### config.mk
export PLATFORM = asap7
export DESIGN_NAME = m_game_controller_flat
export DESIGN_NICKNAME = d
export VERILOG_FILES = /design/src/rtl/m_game_controller_if.sv /design/src/rtl/m_game_controller.sv /design/src/flat_wrapper.sv
export SDC_FILE = /design/constraint.sdc
export NUM_CORES = 1
export LEC_CHECK = 0
export ABC_AREA = 1
export BUFFER_PORTS_ARGS = -buffer_cell BUFx2_ASAP7_75t_R
export CAP_MARGIN = 5
export CORE_MARGIN = 1
export CORE_UTILIZATION = 25
export CORNER = BC
export DETAILED_ROUTE_END_ITERATION = 7
export GPL_TIMING_DRIVEN = 0
export PLACE_DENSITY = 0.46
export SLEW_MARGIN = 20
export SYNTH_ARGS = -nofsm -noshare
export SYNTH_HDL_FRONTEND = slang
export SYNTH_SLANG_ARGS = --single-unit
### constraint.sdc
# times in ps, capacitances in fF
create_clock -name i_clk -period 1340 [get_ports i_clk]
set_input_delay 0 -clock i_clk [delete_from_list [all_inputs] [get_ports i_clk]]
set_output_delay 0 -clock i_clk [all_outputs]
set_load 1 [all_outputs]
### src/rtl/m_game_controller_if.sv
// Move handshake and board-status bundle between a host and m_game_controller.
interface m_game_controller_if;
  localparam int unsigned FIELD_SIZE = 42;

  logic                  i_new_game;
  logic                  i_move_valid;
  logic [2:0]            i_move_col;
  logic                  o_move_ready;
  logic                  o_move_done;
  logic                  o_move_reject;
  logic [FIELD_SIZE-1:0] o_field_p1;
  logic [FIELD_SIZE-1:0] o_field_p2;
  logic                  o_turn;
  logic                  o_game_over;
  logic [1:0]            o_winner;

  modport master (
    output i_new_game, i_move_valid, i_move_col,
    input  o_move_ready, o_move_done, o_move_reject,
    input  o_field_p1, o_field_p2, o_turn, o_game_over, o_winner
  );

  modport slave (
    input  i_new_game, i_move_valid, i_move_col,
    output o_move_ready, o_move_done, o_move_reject,
    output o_field_p1, o_field_p2, o_turn, o_game_over, o_winner
  );
endinterface

### src/rtl/m_game_controller.sv
// Connect-four referee: gravity drop per column, shared four-in-a-row detector,
// turn/winner bookkeeping. Cell (r,c) lives at bit 7*r + (6-c), row 0 at the bottom.
module m_winning_detector (
  input  logic [41:0] i_field,
  output logic        o_win_c
);
  localparam int unsigned ROWS = 6;
  localparam int unsigned COLS = 7;
  localparam int unsigned CELLS = ROWS * COLS;

  logic [CELLS-1:0] hit_h, hit_v, hit_d, hit_a;

  // One anchor per cell; each direction is only built where four cells fit on the board.
  for (genvar r = 0; r < ROWS; r++) begin : g_row
    for (genvar c = 0; c < COLS; c++) begin : g_col
      localparam int unsigned B = 7 * r + 6 - c;
      localparam int unsigned A = 7 * r + c;
      if (c <= 3) begin : g_h
        assign hit_h[A] = &{i_field[B], i_field[B-1], i_field[B-2], i_field[B-3]};
      end else begin : g_nh
        assign hit_h[A] = 1'b0;
      end
      if (r <= 2) begin : g_v
        assign hit_v[A] = &{i_field[B], i_field[B+7], i_field[B+14], i_field[B+21]};
      end else begin : g_nv
        assign hit_v[A] = 1'b0;
      end
      if (r <= 2 && c <= 3) begin : g_d
        assign hit_d[A] = &{i_field[B], i_field[B+6], i_field[B+12], i_field[B+18]};
      end else begin : g_nd
        assign hit_d[A] = 1'b0;
      end
      if (r <= 2 && c >= 3) begin : g_a
        assign hit_a[A] = &{i_field[B], i_field[B+8], i_field[B+16], i_field[B+24]};
      end else begin : g_na
        assign hit_a[A] = 1'b0;
      end
    end
  end

  assign o_win_c = |{hit_h, hit_v, hit_d, hit_a};
endmodule

module m_game_controller (
  input  logic                i_clk,
  input  logic                i_rst,
  m_game_controller_if.slave  bus
);
  localparam int unsigned FIELD_SIZE = 42;
  localparam logic [1:0] S_WAIT  = 2'd0;
  localparam logic [1:0] S_SCAN  = 2'd1;
  localparam logic [1:0] S_CHECK = 2'd2;
  localparam logic [1:0] S_OVER  = 2'd3;

  logic [1:0]            state, state_nxt;
  logic [2:0]            col, col_nxt;
  logic [2:0]            row_cnt, row_nxt;
  logic [5:0]            move_cnt, move_cnt_nxt;
  logic [FIELD_SIZE-1:0] field_p1, p1_nxt, field_p2, p2_nxt;
  logic                  turn, turn_nxt;
  logic [1:0]            winner, winner_nxt;
  logic                  game_over, game_over_nxt;
  logic                  move_ready, ready_nxt;
  logic                  move_done, done_nxt;
  logic                  move_reject, reject_nxt;

  logic [FIELD_SIZE-1:0] occ_field, cell_mask, det_field;
  logic [5:0]            cell_idx;
  logic                  cell_busy, win_c;

  assign occ_field = field_p1 | field_p2;
  assign cell_idx  = 6'(row_cnt) * 6'd7 + 6'(3'd6 - col);
  assign cell_busy = occ_field[cell_idx];
  assign cell_mask = FIELD_SIZE'(1) << cell_idx;
  assign det_field = turn ? field_p2 : field_p1;

  m_winning_detector u_win (
    .i_field (det_field),
    .o_win_c (win_c)
  );

  always_ff @(posedge i_clk) begin
    if (i_rst) begin
      state       <= S_WAIT;
      col         <= '0;
      row_cnt     <= '0;
      move_cnt    <= '0;
      field_p1    <= '0;
      field_p2    <= '0;
      turn        <= 1'b0;
      winner      <= 2'b00;
      game_over   <= 1'b0;
      move_ready  <= 1'b1;
      move_done   <= 1'b0;
      move_reject <= 1'b0;
    end else begin
      state       <= state_nxt;
      col         <= col_nxt;
      row_cnt     <= row_nxt;
      move_cnt    <= move_cnt_nxt;
      field_p1    <= p1_nxt;
      field_p2    <= p2_nxt;
      turn        <= turn_nxt;
      winner      <= winner_nxt;
      game_over   <= game_over_nxt;
      move_ready  <= ready_nxt;
      move_done   <= done_nxt;
      move_reject <= reject_nxt;
    end
  end

  always_comb begin
    state_nxt    = state;
    col_nxt      = col;
    row_nxt      = row_cnt;
    move_cnt_nxt = move_cnt;
    p1_nxt       = field_p1;
    p2_nxt       = field_p2;
    turn_nxt     = turn;
    winner_nxt   = winner;
    done_nxt     = 1'b0;
    reject_nxt   = 1'b0;

    if (bus.i_new_game) begin
      // Restart wins over everything, including a half-finished drop.
      state_nxt    = S_WAIT;
      row_nxt      = '0;
      move_cnt_nxt = '0;
      p1_nxt       = '0;
      p2_nxt       = '0;
      turn_nxt     = 1'b0;
      winner_nxt   = 2'b00;
    end else begin
      case (state)
        S_WAIT: begin
          if (bus.i_move_valid && move_ready) begin
            if (bus.i_move_col == 3'd7) begin
              reject_nxt = 1'b1;
            end else begin
              col_nxt   = bus.i_move_col;
              row_nxt   = '0;
              state_nxt = S_SCAN;
            end
          end
        end
        S_SCAN: begin
          if (!cell_busy) begin
            if (turn) p2_nxt = field_p2 | cell_mask;
            else      p1_nxt = field_p1 | cell_mask;
            state_nxt = S_CHECK;
          end else if (row_cnt == 3'd5) begin
            reject_nxt = 1'b1;
            state_nxt  = S_WAIT;
          end else begin
            row_nxt = row_cnt + 3'd1;
          end
        end
        S_CHECK: begin
          move_cnt_nxt = move_cnt + 6'd1;
          done_nxt     = 1'b1;
          if (win_c) begin
            winner_nxt = turn ? 2'b10 : 2'b01;
            state_nxt  = S_OVER;
          end else if (move_cnt == 6'd41) begin
            winner_nxt = 2'b11;
            state_nxt  = S_OVER;
          end else begin
            turn_nxt  = ~turn;
            state_nxt = S_WAIT;
          end
        end
        default: begin
          state_nxt = S_OVER;
        end
      endcase
    end

    ready_nxt     = (state_nxt == S_WAIT);
    game_over_nxt = (state_nxt == S_OVER);
  end

  assign bus.o_move_ready  = move_ready;
  assign bus.o_move_done   = move_done;
  assign bus.o_move_reject = move_reject;
  assign bus.o_field_p1    = field_p1;
  assign bus.o_field_p2    = field_p2;
  assign bus.o_turn        = turn;
  assign bus.o_game_over   = game_over;
  assign bus.o_winner      = winner;
endmodule

### src/flat_wrapper.sv
// flat-port wrapper written by rule: the top's interface ports become plain ports
module m_game_controller_flat 
  (i_clk, i_rst, bus_i_new_game, bus_i_move_valid, bus_i_move_col, bus_o_move_ready, bus_o_move_done, bus_o_move_reject, bus_o_field_p1, bus_o_field_p2, bus_o_turn, bus_o_game_over, bus_o_winner);
  m_game_controller_if bus_i ();
  input  logic i_clk;
  input  logic i_rst;
  input wire logic [$bits(bus_i.i_new_game)-1:0] bus_i_new_game;
  input wire logic [$bits(bus_i.i_move_valid)-1:0] bus_i_move_valid;
  input wire logic [$bits(bus_i.i_move_col)-1:0] bus_i_move_col;
  output wire logic [$bits(bus_i.o_move_ready)-1:0] bus_o_move_ready;
  output wire logic [$bits(bus_i.o_move_done)-1:0] bus_o_move_done;
  output wire logic [$bits(bus_i.o_move_reject)-1:0] bus_o_move_reject;
  output wire logic [$bits(bus_i.o_field_p1)-1:0] bus_o_field_p1;
  output wire logic [$bits(bus_i.o_field_p2)-1:0] bus_o_field_p2;
  output wire logic [$bits(bus_i.o_turn)-1:0] bus_o_turn;
  output wire logic [$bits(bus_i.o_game_over)-1:0] bus_o_game_over;
  output wire logic [$bits(bus_i.o_winner)-1:0] bus_o_winner;
  assign bus_i.i_new_game = bus_i_new_game;
  assign bus_i.i_move_valid = bus_i_move_valid;
  assign bus_i.i_move_col = bus_i_move_col;
  assign bus_o_move_ready = bus_i.o_move_ready;
  assign bus_o_move_done = bus_i.o_move_done;
  assign bus_o_move_reject = bus_i.o_move_reject;
  assign bus_o_field_p1 = bus_i.o_field_p1;
  assign bus_o_field_p2 = bus_i.o_field_p2;
  assign bus_o_turn = bus_i.o_turn;
  assign bus_o_game_over = bus_i.o_game_over;
  assign bus_o_winner = bus_i.o_winner;
  m_game_controller u_core (.i_clk(i_clk), .i_rst(i_rst), .bus(bus_i));
endmodule
Yosys cells after proc, flatten, opt, wreduce, memory -nomap -nowiden. Cells that the tools add are included.

Add/subtract/negate cells: 4. Multipliers: 1. Order comparisons: 1. Eq/ne operators: 10. Shifts and indexed selects: 1. Mux-type cells: 25. Bitwise logic cells: 9. Reductions and logical operators: 82.

Operators by type and width (number): 4-bit AND reduction (70); 42-bit OR (3); 69-bit OR reduction (1); 42-bit two-way mux (1); 1-bit by 6-bit left shift with 42-bit output (first input constant) (1); 2-bit two-way mux (10); 3-bit two-way mux (4); 3-bit AND reduction (3); 6-bit by 7-bit less-than comparator with 1-bit output (second input constant) (1); 6-bit by 1-bit adder with 6-bit output (second input constant) (1); 6-bit adder (1); 1-bit binary-select mux with 6-bit select (1); 3-bit equality test (second input constant) (2); 6-bit equality test (second input constant) (1); 3-bit by 3-bit multiplier with 6-bit output (second input constant) (1); 1-bit two-way mux (6); 1-bit inverter (6); 2-bit one-hot mux with 3 select lines (1); 3-bit one-hot mux with 2 select lines (1); 5-bit AND reduction (1); 2-bit equality test (second input constant) (2); 2-bit logical NOT (2); 2-bit by 1-bit inequality test with 1-bit output (second input constant) (2); 2-bit inequality test (second input constant) (2); 8 further kinds (9).

Register bits: 105. Input port bits: 7. Output and inout bits: 91. Word-level logic and storage cells: 145.

Depth between registers and ports, before layout. Gate-level depths: netlist (run 1).

Word-level depth: 8. Gate-level depth with buffers: 21. Gate-level depth less buffers: 18.

Modules after synthesis. A second synthesis (run 1) with hierarchy kept.

Cell total of the unflattened synthesis: 1012. Area, all modules: 119.877 µm².

Modules (own cells, without submodules): m_game_controller (times used 1, cells an instance 853, area each 103.285 µm², sequential area each 30.618 µm²); m_winning_detector (times used 1, cells an instance 159, area each 16.592 µm², sequential area each 0.000 µm²).

Worst setup path before layout (run 1). No wires, ideal clock.

Path type: reg-to-reg. Start point: reg u_core.row_cnt[1]. End point: reg u_core.field_p1[0], in the netlist u_core.bus.o_field_p1[0]. Setup time: 11.6 ps. Data arrival time: 463.9 ps. Required time: 1328.4 ps. Slack: 864.4 ps. Cell stages (with the launch flop): 19. Buffers on the path: 3. Period minus slack after synthesis: 475.6 ps. Cells stage by stage: DFFHQNx1 > BUFx2 > INVx1 > FAx1 > XOR2x2 > XOR2x2 > FAx1 > FAx1 > FAx1 > AOI21x1 > OAI21x1 > NOR2x1 > NAND2x1 > NAND2x2 > NOR3x2 > BUFx12f > BUFx12f > NAND3x1 > AOI21x1.

Word-level cells in the longest chain between the ends: 6. Elaborated cells on any way between the ends: 8. Those cells by class: 1 x add/sub; 1 x mul; 1 x shift; 2 x mux; 2 x bitwise; 1 x reduce/logical.

RTL lines: start: declaration (line m_game_controller.sv:57) `logic [2:0] row_cnt, row_nxt;`; start signal: assignment (line m_game_controller.sv:99) `row_cnt <= row_nxt;`; 3-bit by 3-bit multiplier with 6-bit output (*) (line m_game_controller.sv:72) `assign cell_idx = 6'(row_cnt) * 6'd7 + 6'(3'd6 - col);`; 6-bit adder (*) (line m_game_controller.sv:72); 1-bit binary-select mux with 6-bit select (line m_game_controller.sv:73) `assign cell_busy = occ_field[cell_idx];`; 1-bit two-way mux (implied by the code) (line m_game_controller.sv:73); 1-bit inverter (no line); 3-bit AND reduction (no line); end signal: assignment (line m_game_controller.sv:101) `field_p1 <= p1_nxt;`; end: declaration (line m_game_controller.sv:59) `logic [FIELD_SIZE-1:0] field_p1, p1_nxt, field_p2, p2_nxt;`.

Every way passes the cells marked *; elsewhere a longest branch is shown, timed or not. The select of a mux whose other input is x is not followed. A chain may end at the register's enable or synchronous reset.

Worst setup path in the final report (run 1).
Start point: reg u_core.row_cnt[1]. End point: reg u_core.field_p2[18], in the netlist u_core.bus.o_field_p2[18].

Word-level cells in the longest chain between the ends: 6. Elaborated cells on any way between the ends: 8. Those cells by class: 1 x add/sub; 1 x mul; 1 x shift; 2 x mux; 2 x bitwise; 1 x reduce/logical.

RTL lines: 3-bit by 3-bit multiplier with 6-bit output (*) (line m_game_controller.sv:72); 6-bit adder (*) (line m_game_controller.sv:72); 1-bit binary-select mux with 6-bit select (line m_game_controller.sv:73); 1-bit two-way mux (implied by the code) (line m_game_controller.sv:73); 1-bit inverter (no line); 3-bit AND reduction (no line); end signal: assignment (line m_game_controller.sv:102) `field_p2 <= p2_nxt;`; end: declaration (line m_game_controller.sv:59).

Marks and branches as above.

==> results of run 1 <==
==> where the power goes <==
part           leakage, uW  internal [uW]  switching, uW
clock              0.00203           39.8           46.6
combinational       0.0642           31.7           69.0
sequential          0.0173            119          0.769
==> layer usage <==
| layer | vias up | part of all wire, % |
|---|---|---|
| M1 | 3440 | - |
| M2 | 4985 | 41 |
| M3 | 345 | 51 |
| M4 | 84 | 5.5 |
| M5 | 0 | 2.1 |
| M6 | 0 | 0 |
| M7 | - | 0 |
==> worst max-delay path, stage by stage (launching register included) <==
cell and delay (ps):
DFFHQNx1 36, BUFx2 22, INVx1 19, FAx1 39, XOR2x2 31, XOR2x2 21
FAx1 21, FAx1 99, NOR2x1 50, INVx1 27, OR4x1 30, INVx1 9
OAI21x1 12, NAND2x2 21, NOR3x2 18, BUFx12f 22, BUFx12f 18, NAND3x1 14
AOI21x1 8
==> worst max path at each step <==
stage / to / slack, ps / depth (start not counted)
2_1_floorplan: u_core.bus.o_field_p1[0]$_SDFFE_PP0P_ / 864 / 18
3_3_place_gp: u_core.bus.o_field_p2[19]$_SDFFE_PP0P_ / 804 / 18
3_5_place_dp: u_core.bus.o_field_p2[18]$_SDFFE_PP0P_ / 803 / 18
4_1_cts: u_core.bus.o_field_p2[18]$_SDFFE_PP0P_ / 808 / 18
5_1_grt: u_core.bus.o_field_p2[20]$_SDFFE_PP0P_ / 781 / 18
6_report: u_core.bus.o_field_p2[18]$_SDFFE_PP0P_ / 802 / 18
==> registers in the layout, summed over array words and instances (netlist names), 2 cells and up <==
register	count
u_core.bus.o_field_p1	42
u_core.state	2
u_core.row_cnt	3
u_core.bus.o_field_p2	42
u_core.col	3
u_core.bus.o_winner	2
u_core.move_cnt	6
==> per-stage QoR <==
stage	total power, uW	hold WS, ps	cell area, um2	cells	setup WS, ps
2_1_floorplan	208	11.1	119	997	864
3_3_place_gp	224	23.4	130	1254	804
3_5_place_dp	223	23.5	130	1254	803
4_1_cts	309	6.23	134	1285	808
5_1_grt	315	6.72	134	1285	781
6_report	307	9.46	134	1285	802
==> area by class of cell <==
class,count,area share (%)
multi-input combinational,693,57.1
sequential,105,22.9
timing repair buffer,112,6.10
inverter,151,4.94
buffer,48,3.75
tap,160,3.49
clock buffer,11,1.44
clock inverter,5,0.338
==> layout by cell type (no fill, tap or decap) <==
master	n
NOR3x1	9
OAI22x1	3
INVx3	3
AOI211x1	3
NAND2x1	128
OA22x2	2
BUFx12	1
NOR2x2	2
AND3x1	40
BUFx8	9
BUFx3	5
AO22x1	1
XNOR2x2	3
AOI22x1	1
INVx1	151
XOR2x2	10
NOR3x2	1
NOR2x1	94
AND2x2	57
AND5x1	1
OR4x1	3
BUFx4f	1
OAI21x1	69
BUFx4	4
OA21x2	19
OA211x2	3
NAND3x1	92
BUFx2	144
OR2x2	4
BUFx12f	7
AO21x1	25
INVx6	2
NAND2x2	2
FAx1	4
DFFHQNx1	105
AND4x1	1
AOI21x1	116
==> what timing repair did <==
item                                   4_1_cts  5_1_grt
endpoints found under the hold margin        7        0
gates resized for setup                      0        0
hold buffers                                15        0
==> logic make-up (layout without fill, tap and decap cells) <==
| group | Yosys count | after routing |
|---|---|---|
| and+or+nand+nor | 434 | 434 |
| AOI/OAI and AO/OA | 242 | 242 |
| buffers and inverters | 199 | 327 |
| DFF | 105 | 105 |
| xor gates and xnor gates | 13 | 13 |
| adders and majority gates | 4 | 4 |
==> flow_metrics.env, run 1 <==
export IMPL_core_um2=469
export IMPL_numCtsBuffers=9
export IMPL_grt_pass1_vias=8181
export IMPL_ios=98
export IMPL_syn_num_nets=1008
export IMPL_first_pass_iters=3
export IMPL_grt_use_m3_pct=16.8
export IMPL_relSlewSlack_pct=61.5
export IMPL_p_per_area_mw_per_mm2=2290
export IMPL_drt_iter0_markers=98
export IMPL_synthAdderAreaFrac_pct=0.689
export IMPL_avgSynthCellArea_um2=0.119
export IMPL_wl_m3_um=1870
export IMPL_crit_fanout=10
export IMPL_holdCritStartpoint="i_rst"
export IMPL_cts_sinks=105
export IMPL_critPathLaunch="u_core.row_cnt[1]$_SDFFE_PP0P_"
export IMPL_wl_m2_um=1510
export IMPL_avgRoutedWirePerCell_um=2.85
export IMPL_synthArstFlopShare_pct=0
export IMPL_yosys_area_share_simple_pct=38.7
export IMPL_critical_path_class="flip-flop to flip-flop"
export IMPL_finClkSkew_ps=4.70
export IMPL_setup_viol=0
export IMPL_port_buffers=97
export IMPL_gp_congestion=0.605
export IMPL_hold_path_endpoint="u_core.col[0]$_SDFFE_PP0P_"
export IMPL_layout_nets=1131
export IMPL_multi_input_area_um2=76.3
export IMPL_grt_overflow=0
export IMPL_m2_usage_pct=17.9
export IMPL_hold_violations=0
export IMPL_synth_comb_area_leader="simple AND/OR/NAND/NOR gates"
export IMPL_rows=80
export IMPL_netlist_instances=997
export IMPL_maxCapViolCount=0
export IMPL_remaining_drc_errors=0
export IMPL_peakVddDrop_v=0.000854
export IMPL_p_leak_uw=0.0835
export IMPL_synth_top_area_share_pct=25.8
export IMPL_area_delta_synth_final_pct=12.8
export IMPL_synth_compound_area_share_pct=23.3
export IMPL_grt_busiest_layer="M2"
export IMPL_synth_ff_type="DFFHQNx1"
export IMPL_grt_start_max_net_pins=18
export IMPL_ys_top_cells_by_area="DFFHQNx1 26%, NAND3x1 12%, AOI21x1 11%"
export IMPL_synth_most_common_cell="INVx1"
export IMPL_synth_xor_area_share_pct=1.76
export IMPL_start_kind="flip-flop"
export IMPL_drv_slew=0
export IMPL_area_sequential_um2=30.6
export IMPL_nFillCells=2270
export IMPL_die_y_um=23.8
export IMPL_use_m4_pct=2.10
export IMPL_grt_setup_unrepaired="false"
export IMPL_fp_dieW_um=23.8
export IMPL_drive_gt1_share_pct=24.8
export IMPL_r2r_start="u_core.row_cnt[1]$_SDFFE_PP0P_"
export IMPL_ys_ff_latch=105
export IMPL_worstReg2RegEnd="u_core.bus.o_field_p2[18]$_SDFFE_PP0P_"
export IMPL_cts_setup_buffers=0
export IMPL_route_m4_wl_um=200
export IMPL_clockBufferDepth=2
export IMPL_vias=8854
export IMPL_clkTransAtPathRegs_ps=17
export IMPL_finalCritPeriodShare_pct=40.1
export IMPL_yosys_warnings=1
export IMPL_period_minus_slack_ps=538
export IMPL_htree_levels=3
export IMPL_hold_path_depth=5
export IMPL_cts_tree="done"
export IMPL_worstPathRequired_ps=1383
export IMPL_cts_root_buf="BUFx8"
export IMPL_grt_pass1_wl_um=5230
export IMPL_fin_util_pct=28.5
export IMPL_yosysSeqAreaShare_pct=25.8
export IMPL_hp_class="input port to flip-flop"
export IMPL_setup_tns_ps=0
export IMPL_ff2ff_setup_slack_ps=802
export IMPL_hpwl_um=2980
export IMPL_via_per_inst=6.89
export IMPL_status="completed"
export IMPL_timing_fmax_ghz=1.86
export IMPL_rr_worst_depth=18
export IMPL_synth_commonest_cells="151 x INVx1, 128 x NAND2x1, 116 x AOI21x1"
export IMPL_start_util_pct=25.3
export IMPL_netlist_top_cell_by_area="DFFHQNx1"
export IMPL_final_antenna_net_count=0
export IMPL_worstPathArrival_ps=581
export IMPL_track_usage_pct=7.90
export IMPL_finalWirelength_um=3660
export IMPL_endpoint_kind="flip-flop"
export IMPL_antenna_cells=0
export IMPL_insertion_delay_ps=47
export IMPL_syn_area_um2=119
export IMPL_tightest_slew_ps=123
export IMPL_yosys_cell_types_count=32
export IMPL_dieArea_um2=565
(Power assumes the default switching activity.)
==> run 2: changes to the inputs <==
clock period = 520 ps   (was 1340 ps; I/O delays follow)
==> run 2 against run 1 <==
  * Fmax is 12% higher
  * Critical path depth is 1 higher
  * Clock skew hardly changed
  * Clock power grew to 2.6 times the previous value
  * Design area is 0.26% higher
  * Flip-flop and latch count stayed put
  * Highest routed layer unchanged
==> flow_metrics.env, run 2 (synthesized netlist as in run 1, its figures left out) <==
export IMPL_finalWirelength_um=3660
export IMPL_crit_fanout=10
export IMPL_dp_cells=1254
export IMPL_ff2ff_setup_slack_ps=38
export IMPL_cts_sinks=105
export IMPL_numCtsBuffers=9
export IMPL_tightest_slew_ps=69.4
export IMPL_gp_congestion=0.605
export IMPL_drive_gt1_share_pct=25.1
export IMPL_setup_tns_ps=0
export IMPL_via_per_inst=6.88
export IMPL_timing_fmax_ghz=2.08
export IMPL_peakVddDrop_v=0.00221
export IMPL_maxCapViolCount=0
export IMPL_power_frac_clock_pct=28.1
export IMPL_worstReg2RegEnd="u_core.bus.o_field_p2[18]$_SDFFE_PP0P_"
export IMPL_total_power_uw=794
export IMPL_antenna_cells=0
export IMPL_layout_nets=1135
export IMPL_cts_root_buf="BUFx8"
export IMPL_die_y_um=23.8
export IMPL_hold_path_depth=5
export IMPL_grt_pass1_vias=8181
export IMPL_clkTransAtPathRegs_ps=16
export IMPL_final_common_cell="INVx1"
export IMPL_dieArea_um2=565
export IMPL_hold_path_endpoint="u_core.col[0]$_SDFFE_PP0P_"
export IMPL_p_seq_share_pct=38.9
export IMPL_rows=80
export IMPL_avgRoutedWirePerCell_um=2.84
export IMPL_p_leak_uw=0.0839
export IMPL_final_cells=1289
export IMPL_core_um2=469
export IMPL_p_sw_share_pct=37.8
export IMPL_area_delta_synth_final_pct=13.1
export IMPL_first_pass_iters=4
export IMPL_start_kind="flip-flop"
export IMPL_finClkSkew_ps=4.70
export IMPL_final_cell_area_um2=134
export IMPL_ios=98
export IMPL_holdCritStartpoint="i_rst"
export IMPL_mostFrequentLayoutCells="151 x INVx1, 144 x BUFx2, 128 x NAND2x1"
export IMPL_critical_path_class="flip-flop to flip-flop"
export IMPL_period_minus_slack_ps=482
export IMPL_finalCritPeriodShare_pct=92.6
export IMPL_cts_tree="done"
export IMPL_status="completed"
export IMPL_relSlewSlack_pct=78.3
export IMPL_r2r_start="u_core.row_cnt[1]$_SDFFE_PP0P_"
export IMPL_setup_viol=0
export IMPL_endpoint_kind="flip-flop"
export IMPL_grt_start_max_net_pins=18
export IMPL_grt_pass1_wl_um=5230
export IMPL_insertion_delay_ps=47
export IMPL_critPathLaunch="u_core.row_cnt[1]$_SDFFE_PP0P_"
export IMPL_worstPathRequired_ps=553
export IMPL_place_area_um2=130
export IMPL_remaining_drc_errors=0
export IMPL_hold_violations=0
export IMPL_port_buffers=97
export IMPL_p_per_area_mw_per_mm2=5920
export IMPL_intPower_uw=493
export IMPL_hp_class="input port to flip-flop"
export IMPL_drt_iter0_markers=94
export IMPL_rr_worst_depth=19
export IMPL_worstPathArrival_ps=515
export IMPL_switchingPower_uw=300
export IMPL_hpwl_um=2980
export IMPL_htree_levels=3
export IMPL_final_antenna_net_count=0
export IMPL_vias=8868
export IMPL_track_usage_pct=7.90
export IMPL_hold_slack_ps=9.53
export IMPL_drv_slew=0
export IMPL_start_util_pct=25.3
export IMPL_clockBufferDepth=2
export IMPL_fp_dieW_um=23.8
export IMPL_grt_setup_unrepaired="false"
export IMPL_grt_overflow=0
export IMPL_pwr_share_comb_pct=33.0
run 2: worst max-delay path, stage by stage (launching register included):
cell      delay, ps
DFFHQNx1         36
BUFx2            22
INVx1            19
FAx1             39
XOR2x2           31
XOR2x2           27
FAx1             34
BUFx2            29
INVx1            27
NOR2x1           35
INVx1            14
NOR3x1           12
NOR2x1           11
NAND2x1          20
NAND2x2          17
NOR3x2           17
BUFx12f          21
BUFx12f          18
NAND3x1          10
AOI21x1          10
run 2: timing repair:
item / CTS / global route
endpoints found under the setup margin: 60 / 0
gates resized for setup: 0 / 0
hold buffers: 15 / 0
endpoints found under the hold margin: 7 / 0
setup buffers: 4 / 0
run 2: how the worst max path moves through the flow:
stage | end | cells past startpoint
final | u_core.bus.o_field_p2[18]$_SDFFE_PP0P_ | 19
after global routing | u_core.bus.o_field_p2[19]$_SDFFE_PP0P_ | 19
after CTS | u_core.bus.o_field_p2[18]$_SDFFE_PP0P_ | 19
after detailed placement | u_core.bus.o_field_p2[18]$_SDFFE_PP0P_ | 18
after global placement | u_core.bus.o_field_p2[19]$_SDFFE_PP0P_ | 18
after floorplan | u_core.bus.o_field_p1[0]$_SDFFE_PP0P_ | 18
run 2: power by group through the flow:
stage / logic, uW / clock network (uW) / registers [uW]
4_1_cts: 262 / 227 / 309
3_5_place_dp: 256 / 0 / 320
6_report: 262 / 223 / 309
5_1_grt: 271 / 236 / 309
2_1_floorplan: 215 / 0 / 320
3_3_place_gp: 256 / 0 / 320
run 2: area by class of cell:
class / instances / area, um2
buffer: 48 / 5.02
multi-input combinational: 693 / 76.3
inverter: 151 / 6.60
clock inverter: 5 / 0.452
timing repair buffer: 116 / 8.51
clock buffer: 11 / 1.92
fill: 2273 / 335
tap: 160 / 4.67
sequential: 105 / 30.6
run 2: stage by stage:
stage	util [%]	worst slack, ps
global placement	27.8	-16.0
floorplan	-	44.4
CTS	28.6	43.9
detailed placement	27.8	-17.4
finish	28.6	38.5
global route	28.6	20.6
run 2: metal layers:
metal	wire, um	GRT usage [%]	vias to the layer above
M7	0	0	-
M6	0	0	0
M5	77	1.43	0
M4	198	2.10	88
M3	1870	16.8	366
M2	1510	17.9	4966
M1	-	-	3448
==> run 3: changes to the inputs <==
ABC_AREA = default   (was 1)
==> run 3 against run 2 <==
  * Fmax fell by 2.4%
  * Core utilization rose by 0.24 points
  * Cell count fell by 4.9%
  * Hold slack got worse by 5.3 ps
  * Synthesized cell count fell by 6.6%
  * Via count rose by 11%
  * Area after synthesis fell by 8.0%
  * Critical endpoint is now u_core.bus.o_field_p1[17]$_SDFFE_PP0P_
  * Highest routed layer unchanged
==> flow_metrics.env, run 3 <==
export IMPL_fp_dieW_um=22.9
export IMPL_port_buffers=97
export IMPL_final_antenna_net_count=0
export IMPL_grt_pass1_wl_um=5750
export IMPL_avgSynthCellArea_um2=0.117
export IMPL_grt_overflow=0
export IMPL_synthAdderAreaFrac_pct=0.748
export IMPL_yosys_area_share_simple_pct=32.9
export IMPL_numCtsBuffers=9
export IMPL_hold_violations=0
export IMPL_netlist_top_cell_by_area="DFFHQNx1"
export IMPL_htree_levels=3
export IMPL_post_cts_resized=0
export IMPL_slowest_delay_ps=48
export IMPL_syn_num_nets=942
export IMPL_relSlewSlack_pct=80.1
export IMPL_remaining_drc_errors=0
export IMPL_layout_nets=1078
export IMPL_final_common_cell="BUFx2"
export IMPL_synth_xor_area_share_pct=1.79
export IMPL_via_per_inst=8.03
export IMPL_synth_comb_area_leader="simple AND/OR/NAND/NOR gates"
export IMPL_grt_setup_unrepaired="false"
export IMPL_crit_fanout=10
export IMPL_setup_viol=0
export IMPL_yosys_warnings=1
export IMPL_vias=9840
export IMPL_finalWirelength_um=4180
export IMPL_p_per_area_mw_per_mm2=5060
export IMPL_timing_fmax_ghz=2.03
export IMPL_drt_iter0_markers=253
export IMPL_peakVddDrop_v=0.00172
export IMPL_hp_class="input port to flip-flop"
export IMPL_setup_tns_ps=0
export IMPL_ys_top_cells_by_area="DFFHQNx1 28%, OR3x1 6.5%, AND3x1 6.0%"
export IMPL_cp_endpoint="u_core.bus.o_field_p1[17]$_SDFFE_PP0P_"
export IMPL_die_y_um=22.9
export IMPL_clkTransAtPathRegs_ps=23
export IMPL_synth_top_area_share_pct=28.1
export IMPL_syn_area_um2=109
export IMPL_grt_start_max_net_pins=17
export IMPL_clockBufferDepth=2
export IMPL_status="completed"
export IMPL_drv_slew=0
export IMPL_r2r_start="u_core.row_cnt[1]$_SDFFE_PP0P_"
export IMPL_cp_common_cell="FAx1"
export IMPL_rows=77
export IMPL_period_minus_slack_ps=493
export IMPL_avgRoutedWirePerCell_um=3.41
export IMPL_core_um2=433
export IMPL_finClkSkew_ps=4.61
export IMPL_final_cell_area_um2=125
export IMPL_endpoint_kind="flip-flop"
export IMPL_ys_ff_latch=105
export IMPL_critical_path_class="flip-flop to flip-flop"
export IMPL_critical_path_depth=17
export IMPL_worstReg2RegEnd="u_core.bus.o_field_p1[17]$_SDFFE_PP0P_"
export IMPL_path_buf_inv=6
export IMPL_nFillCells=2168
export IMPL_netlist_instances=931
export IMPL_path_cells="BUFx6f -> INVx1 -> FAx1 -> BUFx3 -> XNOR2x2 -> XNOR2x2 -> FAx1 -> FAx1 -> BUFx2 -> INVx1 -> AND2x2 -> AO33x2 -> OR5x1 -> AND5x1 -> BUFx2 -> AO21x1 -> AND2x2"
export IMPL_crit_family="buffers and inverters"
export IMPL_area_delta_synth_final_pct=14.6
export IMPL_track_usage_pct=9.32
export IMPL_ios=98
export IMPL_rr_worst_depth=17
export IMPL_yosys_cell_types_count=43
export IMPL_critPathLaunch="u_core.row_cnt[1]$_SDFFE_PP0P_"
export IMPL_synth_commonest_cells="109 x INVx1, 105 x DFFHQNx1, 81 x OR3x1"
export IMPL_antenna_cells=0
export IMPL_cts_sinks=105
export IMPL_cp_slowest_cell="DFFHQNx1"
export IMPL_dieArea_um2=524
export IMPL_p_leak_uw=0.0857
export IMPL_cts_tree="done"
export IMPL_yosysSeqAreaShare_pct=28.1
export IMPL_start_kind="flip-flop"
export IMPL_mostFrequentLayoutCells="174 x BUFx2, 109 x INVx1, 105 x DFFHQNx1"
export IMPL_multi_input_area_um2=68.7
export IMPL_maxCapViolCount=0
export IMPL_place_area_um2=121
export IMPL_finalCritPeriodShare_pct=94.9
export IMPL_grt_pass1_vias=8536
export IMPL_synth_most_common_cell="INVx1"
export IMPL_area_sequential_um2=30.6
export IMPL_worstPathArrival_ps=547
export IMPL_ff2ff_setup_slack_ps=27
export IMPL_gp_congestion=0.612
export IMPL_hpwl_um=3270
export IMPL_worstPathRequired_ps=574
export IMPL_synthArstFlopShare_pct=0
export IMPL_cts_root_buf="BUFx4"
export IMPL_synth_compound_area_share_pct=27.6
export IMPL_drive_gt1_share_pct=37.0
export IMPL_fin_util_pct=28.9
export IMPL_start_util_pct=25.2
export IMPL_first_pass_iters=4
export IMPL_synth_ff_type="DFFHQNx1"
export IMPL_insertion_delay_ps=54
export IMPL_tightest_slew_ps=63.6
## run 3: changes by cell type in the layout (fill, tap and decap cells not counted), sizes merged, moves of 35 or more
| cell | change |
|---|---|
| OAI21 | -53 |
| NOR2 | -53 |
| AND3 | +35 |
| NAND3 | -89 |
| OR3 | +81 |
| NAND2 | -91 |
| AOI21 | -76 |
| OA21 | +39 |
| INV | -44 |
## run 3: worst min path at each step
stage                                 start                             endpoint  slack (ps)  cells past startpoint
final                        bus_i_new_game  u_core.bus.o_winner[0]$_SDFFE_PP0P_           4                      5
after global routing         bus_i_new_game  u_core.bus.o_winner[0]$_SDFFE_PP0P_           1                      5
after CTS                    bus_i_new_game  u_core.bus.o_winner[0]$_SDFFE_PP0P_         0.6                      5
after detailed placement  bus_i_move_col[0]           u_core.col[0]$_SDFFE_PP0P_          24                      2
after global placement    bus_i_move_col[0]           u_core.col[0]$_SDFFE_PP0P_          24                      2
after floorplan                       i_rst           u_core.state[1]$_SDFF_PP0_           8                      2
## run 3: where the power goes
group / switching, uW / internal, uW / leakage, uW
Combinational: 68.5 / 43.9 / 0.0665
Sequential: 0.999 / 304 / 0.0173
Clock: 110 / 106 / 0.00191
Total: 179 / 454 / 0.0857
## run 3: kinds of logic (layout without fill, tap and decap cells)
logic type	Yosys count	in the layout
XOR/XNOR	12	12
flip-flops	105	105
AO/OA/AOI/OAI	252	252
buffers and inverters	172	313
adder cells (fa/ha/maj)	4	4
AND/OR/NAND/NOR	386	386
## run 3: metrics by stage
step | hold WS, ps | power (uW) | setup WS [ps] | std cells
global placement | 23.8 | 424 | -17.4 | 1182
floorplan | 8.21 | 405 | 41.9 | 931
detailed placement | 23.8 | 424 | -20.5 | 1182
global route | 1.35 | 647 | 16.7 | 1226
finish | 4.26 | 633 | 26.6 | 1226
CTS | 0.590 | 635 | 6.43 | 1222
## run 3: layout make-up
| type | count | share of cell area, % |
|---|---|---|
| clock inverter | 2 | 0.117 |
| multi-input combinational | 654 | 55.0 |
| buffer | 62 | 3.94 |
| clock buffer | 14 | 1.68 |
| tap | 154 | 3.59 |
| timing repair buffer | 125 | 7.36 |
| sequential | 105 | 24.5 |
| inverter | 110 | 3.86 |
## run 3: worst reg2reg max path: cells and delay by family (launching register included)
family / cells / stage delay, ps
buffers and inverters: 6 / 144
and+or+nand+nor: 4 / 104
adders and majority gates: 3 / 96
AOI/OAI and AO/OA: 2 / 53
xor gates and xnor gates: 2 / 49
DFF: 1 / 48
## run 3: metal layers
layer / track usage (%) / vias to the layer above / routed length [um]
M1: - / 3512 / -
M2: 21.2 / 5589 / 1650
M3: 19.8 / 631 / 2130
M4: 2.23 / 108 / 303
M5: 1.84 / 0 / 91
M6: 0 / 0 / 0
M7: 0 / - / 0
## run 3: repair_timing
| item | CTS | global route |
|---|---|---|
| setup buffers | 2 | 4 |
| pin swaps | 1 | 2 |
| hold buffers | 22 | 0 |
| endpoints found under the setup margin | 60 | 52 |
| endpoints found under the hold margin | 12 | 0 |
